==> src/rtl/arm_pkg.sv <==
// Shared definitions for the ARM multicycle controller: FSM state encoding,
// datapath mux/ALU encodings, instruction class and cond/cmd field codes.
package arm_pkg;

    typedef enum logic [3:0] {
        S_FETCH  = 4'd0,
        S_DECODE = 4'd1,
        S_MEMADR = 4'd2,
        S_MEMRD  = 4'd3,
        S_MEMWB  = 4'd4,
        S_MEMWR  = 4'd5,
        S_EXECR  = 4'd6,
        S_EXECI  = 4'd7,
        S_ALUWB  = 4'd8,
        S_BRANCH = 4'd9,
        S_UNDEF  = 4'd10
    } state_e;

    localparam logic [1:0] ALU_ADD = 2'b00;
    localparam logic [1:0] ALU_SUB = 2'b01;
    localparam logic [1:0] ALU_AND = 2'b10;
    localparam logic [1:0] ALU_ORR = 2'b11;

    localparam logic [1:0] RES_ALUOUT    = 2'b00;
    localparam logic [1:0] RES_DATA      = 2'b01;
    localparam logic [1:0] RES_ALURESULT = 2'b10;

    localparam logic [1:0] SRCA_RD1 = 2'b00;
    localparam logic [1:0] SRCA_PC  = 2'b01;

    localparam logic [1:0] SRCB_RD2  = 2'b00;
    localparam logic [1:0] SRCB_IMM  = 2'b01;
    localparam logic [1:0] SRCB_FOUR = 2'b10;

    localparam logic [1:0] IMM_DP  = 2'b00;
    localparam logic [1:0] IMM_MEM = 2'b01;
    localparam logic [1:0] IMM_BR  = 2'b10;

    localparam logic [1:0] OP_DP    = 2'b00;
    localparam logic [1:0] OP_MEM   = 2'b01;
    localparam logic [1:0] OP_BR    = 2'b10;
    localparam logic [1:0] OP_UNDEF = 2'b11;

    localparam logic [3:0] CMD_AND = 4'b0000;
    localparam logic [3:0] CMD_SUB = 4'b0010;
    localparam logic [3:0] CMD_ADD = 4'b0100;
    localparam logic [3:0] CMD_CMP = 4'b1010;
    localparam logic [3:0] CMD_ORR = 4'b1100;

    localparam logic [3:0] COND_EQ = 4'h0;
    localparam logic [3:0] COND_NE = 4'h1;
    localparam logic [3:0] COND_CS = 4'h2;
    localparam logic [3:0] COND_CC = 4'h3;
    localparam logic [3:0] COND_MI = 4'h4;
    localparam logic [3:0] COND_PL = 4'h5;
    localparam logic [3:0] COND_VS = 4'h6;
    localparam logic [3:0] COND_VC = 4'h7;
    localparam logic [3:0] COND_HI = 4'h8;
    localparam logic [3:0] COND_LS = 4'h9;
    localparam logic [3:0] COND_GE = 4'hA;
    localparam logic [3:0] COND_LT = 4'hB;
    localparam logic [3:0] COND_GT = 4'hC;
    localparam logic [3:0] COND_LE = 4'hD;
    localparam logic [3:0] COND_AL = 4'hE;
    localparam logic [3:0] COND_NV = 4'hF;

endpackage

==> src/rtl/cond_logic.sv <==
// Flags register {N,Z,C,V} and condition evaluation. CondEx is sampled once
// per instruction (cond_latch, asserted in DECODE) against the registered
// flags, so a same-cycle flags update never affects the evaluation.
module cond_logic
    import arm_pkg::*;
(
    input  logic       clk,
    input  logic       rst,
    input  logic [3:0] cond,
    input  logic [3:0] alu_flags,
    input  logic       cond_latch,
    input  logic       flags_wr_nz,
    input  logic       flags_wr_cv,
    output logic       cond_ex
);

    logic [3:0] flags_q, flags_d;
    logic       condex_q, condex_d;
    logic       cond_now;
    logic       n_flag, z_flag, c_flag, v_flag;

    assign {n_flag, z_flag, c_flag, v_flag} = flags_q;
    assign cond_ex = condex_q;

    // Evaluate the cond field against the current (old) flags
    always_comb begin
        cond_now = 1'b0;
        case (cond)
            COND_EQ: cond_now = z_flag;
            COND_NE: cond_now = ~z_flag;
            COND_CS: cond_now = c_flag;
            COND_CC: cond_now = ~c_flag;
            COND_MI: cond_now = n_flag;
            COND_PL: cond_now = ~n_flag;
            COND_VS: cond_now = v_flag;
            COND_VC: cond_now = ~v_flag;
            COND_HI: cond_now = c_flag & ~z_flag;
            COND_LS: cond_now = ~c_flag | z_flag;
            COND_GE: cond_now = (n_flag == v_flag);
            COND_LT: cond_now = (n_flag != v_flag);
            COND_GT: cond_now = ~z_flag & (n_flag == v_flag);
            COND_LE: cond_now = z_flag | (n_flag != v_flag);
            COND_AL: cond_now = 1'b1;
            COND_NV: cond_now = 1'b0;
            default: cond_now = 1'b0;
        endcase
    end

    // Next CondEx and flags: updates only happen for executed instructions
    always_comb begin
        condex_d = cond_latch ? cond_now : condex_q;
        flags_d  = flags_q;
        if (flags_wr_nz && condex_q) begin
            flags_d[3:2] = alu_flags[3:2];
        end
        if (flags_wr_cv && condex_q) begin
            flags_d[1:0] = alu_flags[1:0];
        end
    end

    // Flags and CondEx registers, cleared by reset
    always_ff @(posedge clk or negedge rst) begin
        if (!rst) begin
            flags_q  <= 4'b0000;
            condex_q <= 1'b0;
        end else begin
            flags_q  <= flags_d;
            condex_q <= condex_d;
        end
    end

endmodule

==> src/rtl/arm_mc_controller.sv <==
// Multicycle ARM controller: main FSM plus output/ALU decode.
// Optional feature: define ARM_CMP_EN to execute CMP (cmd 1010, S=1) as a
// flag-setting SUB with no register write; otherwise it is an unsupported cmd.
module arm_mc_controller
    import arm_pkg::*;
(
    input  logic        clk,
    input  logic        rst,
    input  logic [31:0] Instruction,
    input  logic [3:0]  ALUFlags,
    output logic        PCWrite,
    output logic        AdrSrc,
    output logic        MemWrite,
    output logic        IRWrite,
    output logic        RegWrite,
    output logic [1:0]  ResultSrc,
    output logic [1:0]  ALUSrcA,
    output logic [1:0]  ALUSrcB,
    output logic [1:0]  ImmSrc,
    output logic [1:0]  RegSrc,
    output logic [1:0]  ALUControl,
    output logic [3:0]  State
);

    state_e     state_q, state_d;
    logic [1:0] op;
    logic [3:0] cmd;
    logic       is_imm, s_bit, rd_is_pc;
    logic       cond_ex, cond_latch, flags_wr_nz, flags_wr_cv, in_exec;
    logic [1:0] dp_alu_ctrl;
    logic       dp_reg_wr, dp_nz_upd, dp_cv_upd;
    logic       unused_bits;

    assign op       = Instruction[27:26];
    assign is_imm   = Instruction[25];
    assign cmd      = Instruction[24:21];
    assign s_bit    = Instruction[20];   // also the L bit for memory ops
    assign rd_is_pc = (Instruction[15:12] == 4'hF);
    assign unused_bits = ^{Instruction[19:16], Instruction[11:0]};

    assign State       = state_q;
    assign in_exec     = (state_q == S_EXECR) || (state_q == S_EXECI);
    assign cond_latch  = (state_q == S_DECODE);
    assign flags_wr_nz = in_exec && dp_nz_upd;
    assign flags_wr_cv = in_exec && dp_cv_upd;

    cond_logic u_cond_logic (
        .clk         (clk),
        .rst         (rst),
        .cond        (Instruction[31:28]),
        .alu_flags   (ALUFlags),
        .cond_latch  (cond_latch),
        .flags_wr_nz (flags_wr_nz),
        .flags_wr_cv (flags_wr_cv),
        .cond_ex     (cond_ex)
    );

    // Data-processing cmd decode: ALU op, register write and flag-update classes
    always_comb begin
        dp_alu_ctrl = ALU_ADD;
        dp_reg_wr   = 1'b0;
        dp_nz_upd   = 1'b0;
        dp_cv_upd   = 1'b0;
        case (cmd)
            CMD_ADD: begin dp_alu_ctrl = ALU_ADD; dp_reg_wr = 1'b1; dp_nz_upd = s_bit; dp_cv_upd = s_bit; end
            CMD_SUB: begin dp_alu_ctrl = ALU_SUB; dp_reg_wr = 1'b1; dp_nz_upd = s_bit; dp_cv_upd = s_bit; end
            CMD_AND: begin dp_alu_ctrl = ALU_AND; dp_reg_wr = 1'b1; dp_nz_upd = s_bit; end
            CMD_ORR: begin dp_alu_ctrl = ALU_ORR; dp_reg_wr = 1'b1; dp_nz_upd = s_bit; end
            CMD_CMP: begin
`ifdef ARM_CMP_EN
                if (s_bit) begin
                    dp_alu_ctrl = ALU_SUB;
                    dp_nz_upd   = 1'b1;
                    dp_cv_upd   = 1'b1;
                end
`endif
            end
            default: ;
        endcase
    end

    // FSM state register
    always_ff @(posedge clk or negedge rst) begin
        if (!rst) begin
            state_q <= S_FETCH;
        end else begin
            state_q <= state_d;
        end
    end

    // Next-state and per-state outputs; reset forces every output low at once
    always_comb begin
        state_d    = state_q;
        PCWrite    = 1'b0;
        AdrSrc     = 1'b0;
        MemWrite   = 1'b0;
        IRWrite    = 1'b0;
        RegWrite   = 1'b0;
        ResultSrc  = RES_ALUOUT;
        ALUSrcA    = SRCA_RD1;
        ALUSrcB    = SRCB_RD2;
        ImmSrc     = IMM_DP;
        ALUControl = ALU_ADD;
        RegSrc     = {(op == OP_MEM) && !s_bit, (op == OP_BR)};
        case (state_q)
            S_FETCH: begin
                IRWrite   = 1'b1;
                PCWrite   = 1'b1;
                ALUSrcA   = SRCA_PC;
                ALUSrcB   = SRCB_FOUR;
                ResultSrc = RES_ALURESULT;
                state_d   = S_DECODE;
            end
            S_DECODE: begin
                ALUSrcA   = SRCA_PC;
                ALUSrcB   = SRCB_FOUR;
                ResultSrc = RES_ALURESULT;
                case (op)
                    OP_MEM:   state_d = S_MEMADR;
                    OP_DP:    state_d = is_imm ? S_EXECI : S_EXECR;
                    OP_BR:    state_d = S_BRANCH;
                    OP_UNDEF: state_d = S_UNDEF;
                    default:  state_d = S_UNDEF;
                endcase
            end
            S_MEMADR: begin
                ALUSrcB = SRCB_IMM;
                ImmSrc  = IMM_MEM;
                state_d = s_bit ? S_MEMRD : S_MEMWR;
            end
            S_MEMRD: begin
                AdrSrc  = 1'b1;
                state_d = S_MEMWB;
            end
            S_MEMWB: begin
                ResultSrc = RES_DATA;
                RegWrite  = cond_ex;
                PCWrite   = cond_ex && rd_is_pc;
                state_d   = S_FETCH;
            end
            S_MEMWR: begin
                AdrSrc   = 1'b1;
                MemWrite = cond_ex;
                state_d  = S_FETCH;
            end
            S_EXECR: begin
                ALUControl = dp_alu_ctrl;
                state_d    = S_ALUWB;
            end
            S_EXECI: begin
                ALUSrcB    = SRCB_IMM;
                ALUControl = dp_alu_ctrl;
                state_d    = S_ALUWB;
            end
            S_ALUWB: begin
                RegWrite = cond_ex && dp_reg_wr;
                PCWrite  = cond_ex && dp_reg_wr && rd_is_pc;
                state_d  = S_FETCH;
            end
            S_BRANCH: begin
                ALUSrcB   = SRCB_IMM;
                ImmSrc    = IMM_BR;
                ResultSrc = RES_ALURESULT;
                PCWrite   = cond_ex;
                state_d   = S_FETCH;
            end
            default: begin
                state_d = S_FETCH;
            end
        endcase
        if (!rst) begin
            PCWrite    = 1'b0;
            AdrSrc     = 1'b0;
            MemWrite   = 1'b0;
            IRWrite    = 1'b0;
            RegWrite   = 1'b0;
            ResultSrc  = 2'b00;
            ALUSrcA    = 2'b00;
            ALUSrcB    = 2'b00;
            ImmSrc     = 2'b00;
            ALUControl = 2'b00;
            RegSrc     = 2'b00;
        end
    end

endmodule

==> config.mk <==
export PLATFORM = asap7
export DESIGN_NAME = arm_mc_controller
export DESIGN_NICKNAME = d
export VERILOG_FILES = /design/src/rtl/arm_pkg.sv /design/src/rtl/cond_logic.sv /design/src/rtl/arm_mc_controller.sv
export SDC_FILE = /design/constraint.sdc
export NUM_CORES = 1
export LEC_CHECK = 0
export ABC_CLOCK_PERIOD_IN_PS = 280
export CORE_MARGIN = 1
export CORE_UTILIZATION = 27
export CORNER = BC
export DETAILED_ROUTE_END_ITERATION = 7
export DONT_BUFFER_PORTS = 1
export MAX_ROUTING_LAYER = M5
export PLACE_DENSITY_LB_ADDON = 0.1
export SETUP_SLACK_MARGIN = 10.0
export SLEW_MARGIN = 20
export SYNTH_ARGS = -nofsm -noshare
export SYNTH_HDL_FRONTEND = slang
export SYNTH_SLANG_ARGS = --single-unit
==> constraint.sdc <==
# times in ps, capacitances in fF
create_clock -name clk -period 280 [get_ports clk]
set_input_delay 14 -clock clk [delete_from_list [all_inputs] [get_ports clk]]
set_output_delay 14 -clock clk [all_outputs]
set_load 10 [all_outputs]
# --- Word-level counts from Yosys, hierarchy flattened ---
# Cells that the tools add are included.
totals:
  ff_bits: 9
  latchBits: 0
  ramBits: 0
  romBits: 0
  inputBits: 38
  n_memories: 0
classes:
  addsub: 0
  mul: 0
  div_mod_pow: 0
  n_lt_le_gt_ge: 0
  n_eq_ne: 33
  shift: 0
  muxes: 30
  bitwise: 8
  reduce_logical: 21
op_table:
  columns: ["operator", "n"]
  rows:
  - ["$eq A4 B4 Y1 const B", 12]
  - ["$eq A4 B3 Y1 const B", 9]
  - ["$eq A4 B2 Y1 const B", 5]
  - ["$pmux W4 S5", 1]
  - ["$pmux W1 S16", 1]
  - ["$pmux W4 S4", 1]
  - ["$mux W2", 7]
  - ["$mux W1", 13]
  - ["$logic_not A4 Y1", 3]
  - ["$pmux W2 S2", 3]
  - ["$eq A4 B1 Y1 const B", 2]
  - ["$logic_and A1 B1 Y1", 8]
  - ["$reduce_or A2 Y1", 4]
  - ["$pmux W2 S3", 1]
  - ["$reduce_or A3 Y1", 2]
  - ["$eq A2 B2 Y1 const B", 2]
  - ["$not A1 Y1", 4]
  - ["$pmux W1 S4", 1]
  - ["$reduce_or A4 Y1", 1]
  - ["$mux W3", 1]
  - ["$and A1 B1 Y1", 2]
  - ["$eq A2 B1 Y1 const B", 1]
  - ["$logic_not A2 Y1", 1]
  - ["$or A1 B1 Y1", 2]
  - ["other kinds (5)", 5]

# --- Logic depth before layout (Yosys ltp) ---
# Gate-level depths: netlist (run 1).
logic_depth:
  word_depth: 7
  depth_mapped: 5
  ltp_nobuf: 5

# --- By module ---
# A second synthesis (run 1) with hierarchy kept.
hier_totals:
  hier_cells: 126
  hier_area_um2: 14.653
by_module_without_submodules:
  columns: ["module", "n_inst", "cells_per_inst", "area_per_inst_um2", "seq_area_each_um2"]
  rows:
  - ["arm_mc_controller", 1, 72, 7.844, 1.516]
  - ["cond_logic", 1, 54, 6.809, 1.895]

# --- Least setup slack after synthesis (run 1) ---
# No wires, ideal clock.
synth_timing:
  kind: "reg-to-output"
  startpoint: "register state_q[2] (netlist: State[2])"
  endpoint: "output PCWrite"
  arrival_ps: 179.6
  path_slack_ps: 86.4
  path_stages_with_launch: 4
  path_cell_list: "DFFASRHQNx1 -> BUFx2 -> AND4x1 -> AO32x1"
synth_between:
  elab_chain_len: 3
  elab_cells_between_ends: 6
  cone_classes: "3 x eq/ne; 2 x mux; 1 x reduce/logical"
synth_rtl:
  columns: ["element", "line", "source"]
  rows:
  - ["start, declared", "arm_mc_controller.sv:25", "state_e state_q, state_d;"]
  - ["start signal, assigned", "arm_mc_controller.sv:87", "state_q <= state_d;"]
  - ["$eq A4 B4 Y1 (tied with other cells)", "arm_mc_controller.sv:105", "case (state_q)"]
  - ["$pmux W1 S4 (*)", "arm_mc_controller.sv:105", null]
  - ["$mux W1 (*)", "arm_mc_controller.sv:171", "if (!rst) begin"]
  - ["end, declared", "arm_mc_controller.sv:11", "output logic PCWrite,"]
# Every way passes the cells marked *; elsewhere a longest branch is shown, timed or not.

# --- Final worst setup path (run 1) ---
layout_timing:
  startpoint: "register state_q[1] (netlist: State[1])"
  endpoint: "output ImmSrc[0]"
layout_between:
  elab_chain_len: 3
  elab_cells_between_ends: 4
  cone_classes: "2 x eq/ne; 2 x mux"
layout_rtl:
  columns: ["element", "line", "source"]
  rows:
  - ["$eq A4 B4 Y1 / $eq A4 B2 Y1 (equally long branches)", "arm_mc_controller.sv:105", null]
  - ["$pmux W2 S2 (*)", "arm_mc_controller.sv:105", null]
  - ["$mux W2 (*)", "arm_mc_controller.sv:171", null]
  - ["end, declared", "arm_mc_controller.sv:19", "output logic [1:0] ImmSrc,"]
# Marked as above.

==> results of run 1 <==
[cell usage in the layout, fill, tap and decap left out, drive strengths merged]
cell type / instances
AND4: 8
OR4: 4
OR3: 3
OA21: 10
AND5: 1
TIELO: 1
AND3: 10
DFFASRHQN: 9
AO32: 3
AO221: 1
TIEHI: 9
XNOR2: 5
AO21: 6
NAND2: 5
OR2: 2
OA211: 5
BUF: 23
OR5: 2
AND2: 6
AOI21: 1
XOR2: 3
NOR2: 1
INV: 22
AO22: 1
[area by class of cell]
class | instances | share of cell area
clock buffer | 4 | 0.0277
inverter | 22 | 0.0608
multi-input combinational | 77 | 0.496
sequential | 9 | 0.209
tap | 50 | 0.0894
tie | 10 | 0.0268
timing repair buffer | 19 | 0.0894
[through the flow]
stage | instances | power [mW] | cell area, sq um | util | hold WS, ps
after floorplan | 125 | 0.379 | 13.5 | - | -2.90
after CTS | 191 | 0.467 | 16.3 | 0.349 | 1.36
after global placement | 173 | 0.400 | 14.8 | 0.318 | -2.52
final | 191 | 0.464 | 16.3 | 0.349 | 1.76
after detailed placement | 173 | 0.400 | 14.8 | 0.318 | -2.41
after global routing | 191 | 0.479 | 16.3 | 0.349 | 0.691
[sequential cells by signal (all words and copies together) (netlist names)]
name                  cells
State                     4
u_cond_logic.cond_ex      1
u_cond_logic.flags_q      4
[Yosys cell counts]
cell         number
AND2x2            6
AND3x1           10
AND4x1            8
AND5x1            1
AO21x1            6
AO221x1           1
AO22x1            1
AO32x1            3
AOI21x1           1
BUFx2             6
BUFx6f            1
DFFASRHQNx1       9
INVx1            20
INVx2             2
NAND2x1           5
NOR2x1            1
OA211x2           5
OA21x2           10
OR2x2             2
OR3x1             3
OR4x1             4
OR5x1             2
TIEHIx1           1
TIELOx1           1
XNOR2x2           5
XOR2x2            3
[repair_timing]
action                                  in CTS  in global routing
endpoints found under the hold margin       15                  0
gates resized for setup                      0                  0
endpoints found under the setup margin       0                  0
hold buffers                                14                  0
setup buffers                                0                  0
[power by group]
| part | switching, mW | internal (mW) | total (mW) | leakage, nW |
|---|---|---|---|---|
| combinational | 0.179 | 0.123 | 0.302 | 7.90 |
| clock | 0.0185 | 0.0382 | 0.0567 | 0.359 |
| sequential | 0.0347 | 0.0704 | 0.105 | 1.07 |
[kinds of logic after synthesis]
| family | synth area share |
|---|---|
| flops | 0.259 |
| simple gates | 0.299 |
| xor+xnor | 0.0975 |
| compound gates | 0.218 |
| other cells | 0.00664 |
| buf+inv | 0.120 |
[final timing paths]
path / from / to / slack, ps / cells past startpoint
setup / recovery: State[1] / ImmSrc[0] / 49 / 2
hold / removal: Instruction[20] / State[1] / 2 / 2
setup reg to reg: State[2] / u_cond_logic.flags_q[0] / 80 / 5
hold reg to reg: u_cond_logic.cond_ex / u_cond_logic.cond_ex / 60 / 2
max in group asynchronous: rst / State[0] / 261 / 3
min in group asynchronous: rst / State[2] / 7 / 3
[per-layer routing]
| layer | routed length, um | vias to the layer above | GRT usage |
|---|---|---|---|
| M7 | 0 | - | - |
| M6 | 0 | 0 | - |
| M5 | 21 | 0 | 0.0143 |
| M4 | 35 | 23 | 0.0220 |
| M3 | 145 | 75 | 0.0971 |
| M2 | 115 | 587 | 0.103 |
| M1 | - | 444 | - |
==> run metrics, run 1 <==
Seq/Total Area, Yosys=0.259; CTS tree=done; post-synthesis cell area=13.2 sq um; fraction of layout cells with a size suffix above 1=0.397; CP Capture Type=output pin; Filler cells=257; WP buf/inv=1; synth top area cells=DFFASRHQNx1 26%, OA21x2 7.8%, AND3x1 6.6%; Cell variety after synth=26; Startpoint Class=register; setup violators final=0; multi-input logic area=8.09 sq um; CP cell instances=INVx1 > AND5x1; actual slew at the worst max-slew pin=94.9 ps; Post-DRT Antenna Nets=0; detailed-route wire length=318 um; Critical Path Fanout Max=10; RSZ-0062 raised after global routing=no; Data required, critical path=266 ps; number of global-route vias before repair=1087; Placer Congestion=0.516; critical path class=reg2out; Max Slew Vio Count=0; leakage power=9.33 nW; Die ar.=80.7 sq um; clk sinks=9; post-synth top area share=0.259; IO Pins=59; Clock Tree Buf Depth=2; Yosys warnings=1; first-pass GRT wire length=494 um; #FFs+latches synth=9; Pwr Density=28500 nW/um^2; worst slack at placement=82.5 ps; DR DRC count=0; final critical-path setup slack=48.5 ps; I/O Buffers=0; Die W=8.98 um; clock-pin slew on the worst setup and hold paths=13 ps; hpwl dp=253 um; setup TNS=0 ps; root buf cell=BUFx2; synthesized netlist cell count=117; worst skew pair latency=29 ps; die height=8.98 um; worst-path cell with the longest stage delay=AND5x1; crit-path max cell delay=64 ps; maximum number of pins on one net before global-route repair=13; max_cap viols=0; Avg WL per Cell=1.66 um; Initial Util=0.282; Reg area=3.41 sq um; Synth area leader=DFFASRHQNx1; CTS Buf Count=3; final hold vios=0; GRT overflow=0; Area growth syn-to-layout=23.8%; drt pass-1 iters=3; # H-tree levels=1; core area=46.7 sq um; final clock skew=2.08 ps; max frequency=4320 MHz; Critical Path AT=217 ps; Hold Crit Class=in2reg; global-route usage over all layers=0.0636; Top Family by Delay on Critical Path=simple AND/OR/NAND/NOR gates; NumNets Final=180; status=finished, final reports clean; minimum clock period=231 ps; Rel. slew slack=0.704; routed via count=1129; Vias/cell=5.91; final period utilization=0.827; synthesized area per cell=0.113 sq um; peak supply drop=3.77 mV; ANT cells=0; Iteration-0 DRC Markers=19; row cnt=25
No activity file was read; power rests on OpenSTA's default activity.
==> inputs of run 2 (changes only) <==
Settings changed: ABC_CLOCK_PERIOD_IN_PS 280 to 220.
Clock period 280 ps to 220 ps, I/O delays scaled along.
==> run 2 against run 1 <==
Final area up 6.1%. Cell count up 5.2%. Wire length is the same. Critical endpoint is now PCWrite.
==> run metrics, run 2 (synthesis results as in run 1) <==
Min-Delay Startpoint=Instruction[29]; Filler cells=247; final clock skew=2.40 ps; switching share of power=0.485; first-pass GRT wire length=490 um; Layout Cells excl Fill=201; Hold Crit Class=in2reg; IO Pins=59; r2r setup slk=37 ps; Clk network pwr share=0.115; worst r2r path cells=5; Crit. Startpoint=State[3]; number of global-route vias before repair=1120; worst skew pair latency=29 ps; final hold vios=0; setup TNS=0 ps; Post-DRT Antenna Nets=0; minimum clock period=200 ps; actual slew at the worst max-slew pin=70.0 ps; Placed Instances=182; Hold Path Sink=u_cond_logic.cond_ex; clk sinks=9; leakage power=10.4 nW; NumNets Final=190; Iteration-0 DRC Markers=4; hold depth=3; max frequency=5010 MHz; Vias/cell=5.70; hpwl dp=256 um; drt pass-1 iters=2; CP Capture Type=output pin; Data required, critical path=209 ps; Reg area=3.41 sq um; Placer Congestion=0.556; root buf cell=BUFx2; Critical Path AT=189 ps; switching pwr=304 uW; # H-tree levels=1; setup violators final=0; critical path class=reg2out; maximum number of pins on one net before global-route repair=12; Critical Path Fanout Max=10; Rel. slew slack=0.781; Initial Util=0.282; reg2reg start=State[1]; global-route usage over all layers=0.0619; most common cell after layout, fill and taps aside=INVx1; power share of the sequential group=0.180; Clock Tree Buf Depth=2; Startpoint Class=register; peak supply drop=4.11 mV; Worst R2R End=u_cond_logic.flags_q[0]; status=finished, final reports clean; Die W=8.98 um; die height=8.98 um; internal power=323 uW; CTS Buf Count=3; clock-pin slew on the worst setup and hold paths=15 ps; ANT cells=0; fraction of layout cells with a size suffix above 1=0.444; GRT overflow=0; final period utilization=0.907; I/O Buffers=0; CTS tree=done; max_cap viols=0; Die ar.=80.7 sq um; most frequent cells in the layout=19 x INVx1, 18 x BUFx2, 12 x BUFx3; Pwr Density=36300 nW/um^2; Max Slew Vio Count=0; multi-input logic area=8.09 sq um; DR DRC count=0; RSZ-0062 raised after global routing=no; combinational share of power=0.705; Avg WL per Cell=1.58 um; row cnt=25; Area growth syn-to-layout=31.3%; core area=46.7 sq um; detailed-route wire length=318 um; routed via count=1145
[run 2: cell types whose count changed in the layout (fill, tap and decap cells not counted)]
cell,change
BUFx6f,+2
INVx1,-1
BUFx2,+1
BUFx3,+7
INVx2,+1
[run 2: metal layers]
layer  vias up  global-route usage  routed length, um
M5           0              0.0143                 21
M6           0                   -                  0
M4          23              0.0199                 28
M3          70              0.0927                142
M2         588               0.104                125
M7           -                   -                  0
M1         464                   -                  -
[run 2: how the worst max path moves through the flow]
stage	end	slack (ps)
detailed placement	ALUControl[1]	44
global route	PCWrite	15
finish	PCWrite	20
CTS	ALUControl[1]	11
floorplan	PCWrite	29
global placement	ALUControl[1]	44
[run 2: through the flow]
step | area [sq um] | hold slack (ps) | setup slack [ps] | util | total power, mW
after detailed placement | 15.7 | -5.46 | 44.2 | 0.337 | 0.543
after CTS | 17.3 | 0.188 | 11.4 | 0.370 | 0.630
final | 17.3 | 0.584 | 20.5 | 0.371 | 0.627
after global placement | 15.7 | -5.54 | 43.9 | 0.337 | 0.543
after global routing | 17.3 | 0.0622 | 14.6 | 0.371 | 0.645
after floorplan | 13.5 | -5.90 | 29.4 | - | 0.482
[run 2: area by class of cell]
class	instances	share of cell area
multi-input combinational	77	0.468
sequential	9	0.197
timing repair buffer	29	0.141
tap	50	0.0843
inverter	22	0.0582
clock buffer	4	0.0261
tie	10	0.0253
[run 2: critical path, cell delays in order (launching register included)]
cell and delay, ps:
DFFASRHQNx1 46, BUFx3 23, AND2x2 21, AO21x1 15, OA21x2 12, AO32x1 23
BUFx6f 17
[run 2: power by group through the flow]
stage	Sequential [mW]	Combinational (mW)	Clock (mW)
detailed placement	0.115	0.429	0
global placement	0.115	0.428	0
global route	0.115	0.455	0.0756
CTS	0.113	0.444	0.0730
floorplan	0.108	0.374	0
finish	0.113	0.442	0.0724
[run 2: timing repair]
action / 4_1_cts / 5_1_grt
endpoints found under the setup margin: 0 / 1
hold buffers: 15 / 0
hold endpoints to repair: 16 / 0
resized for setup: 0 / 1
setup buffers: 0 / 0
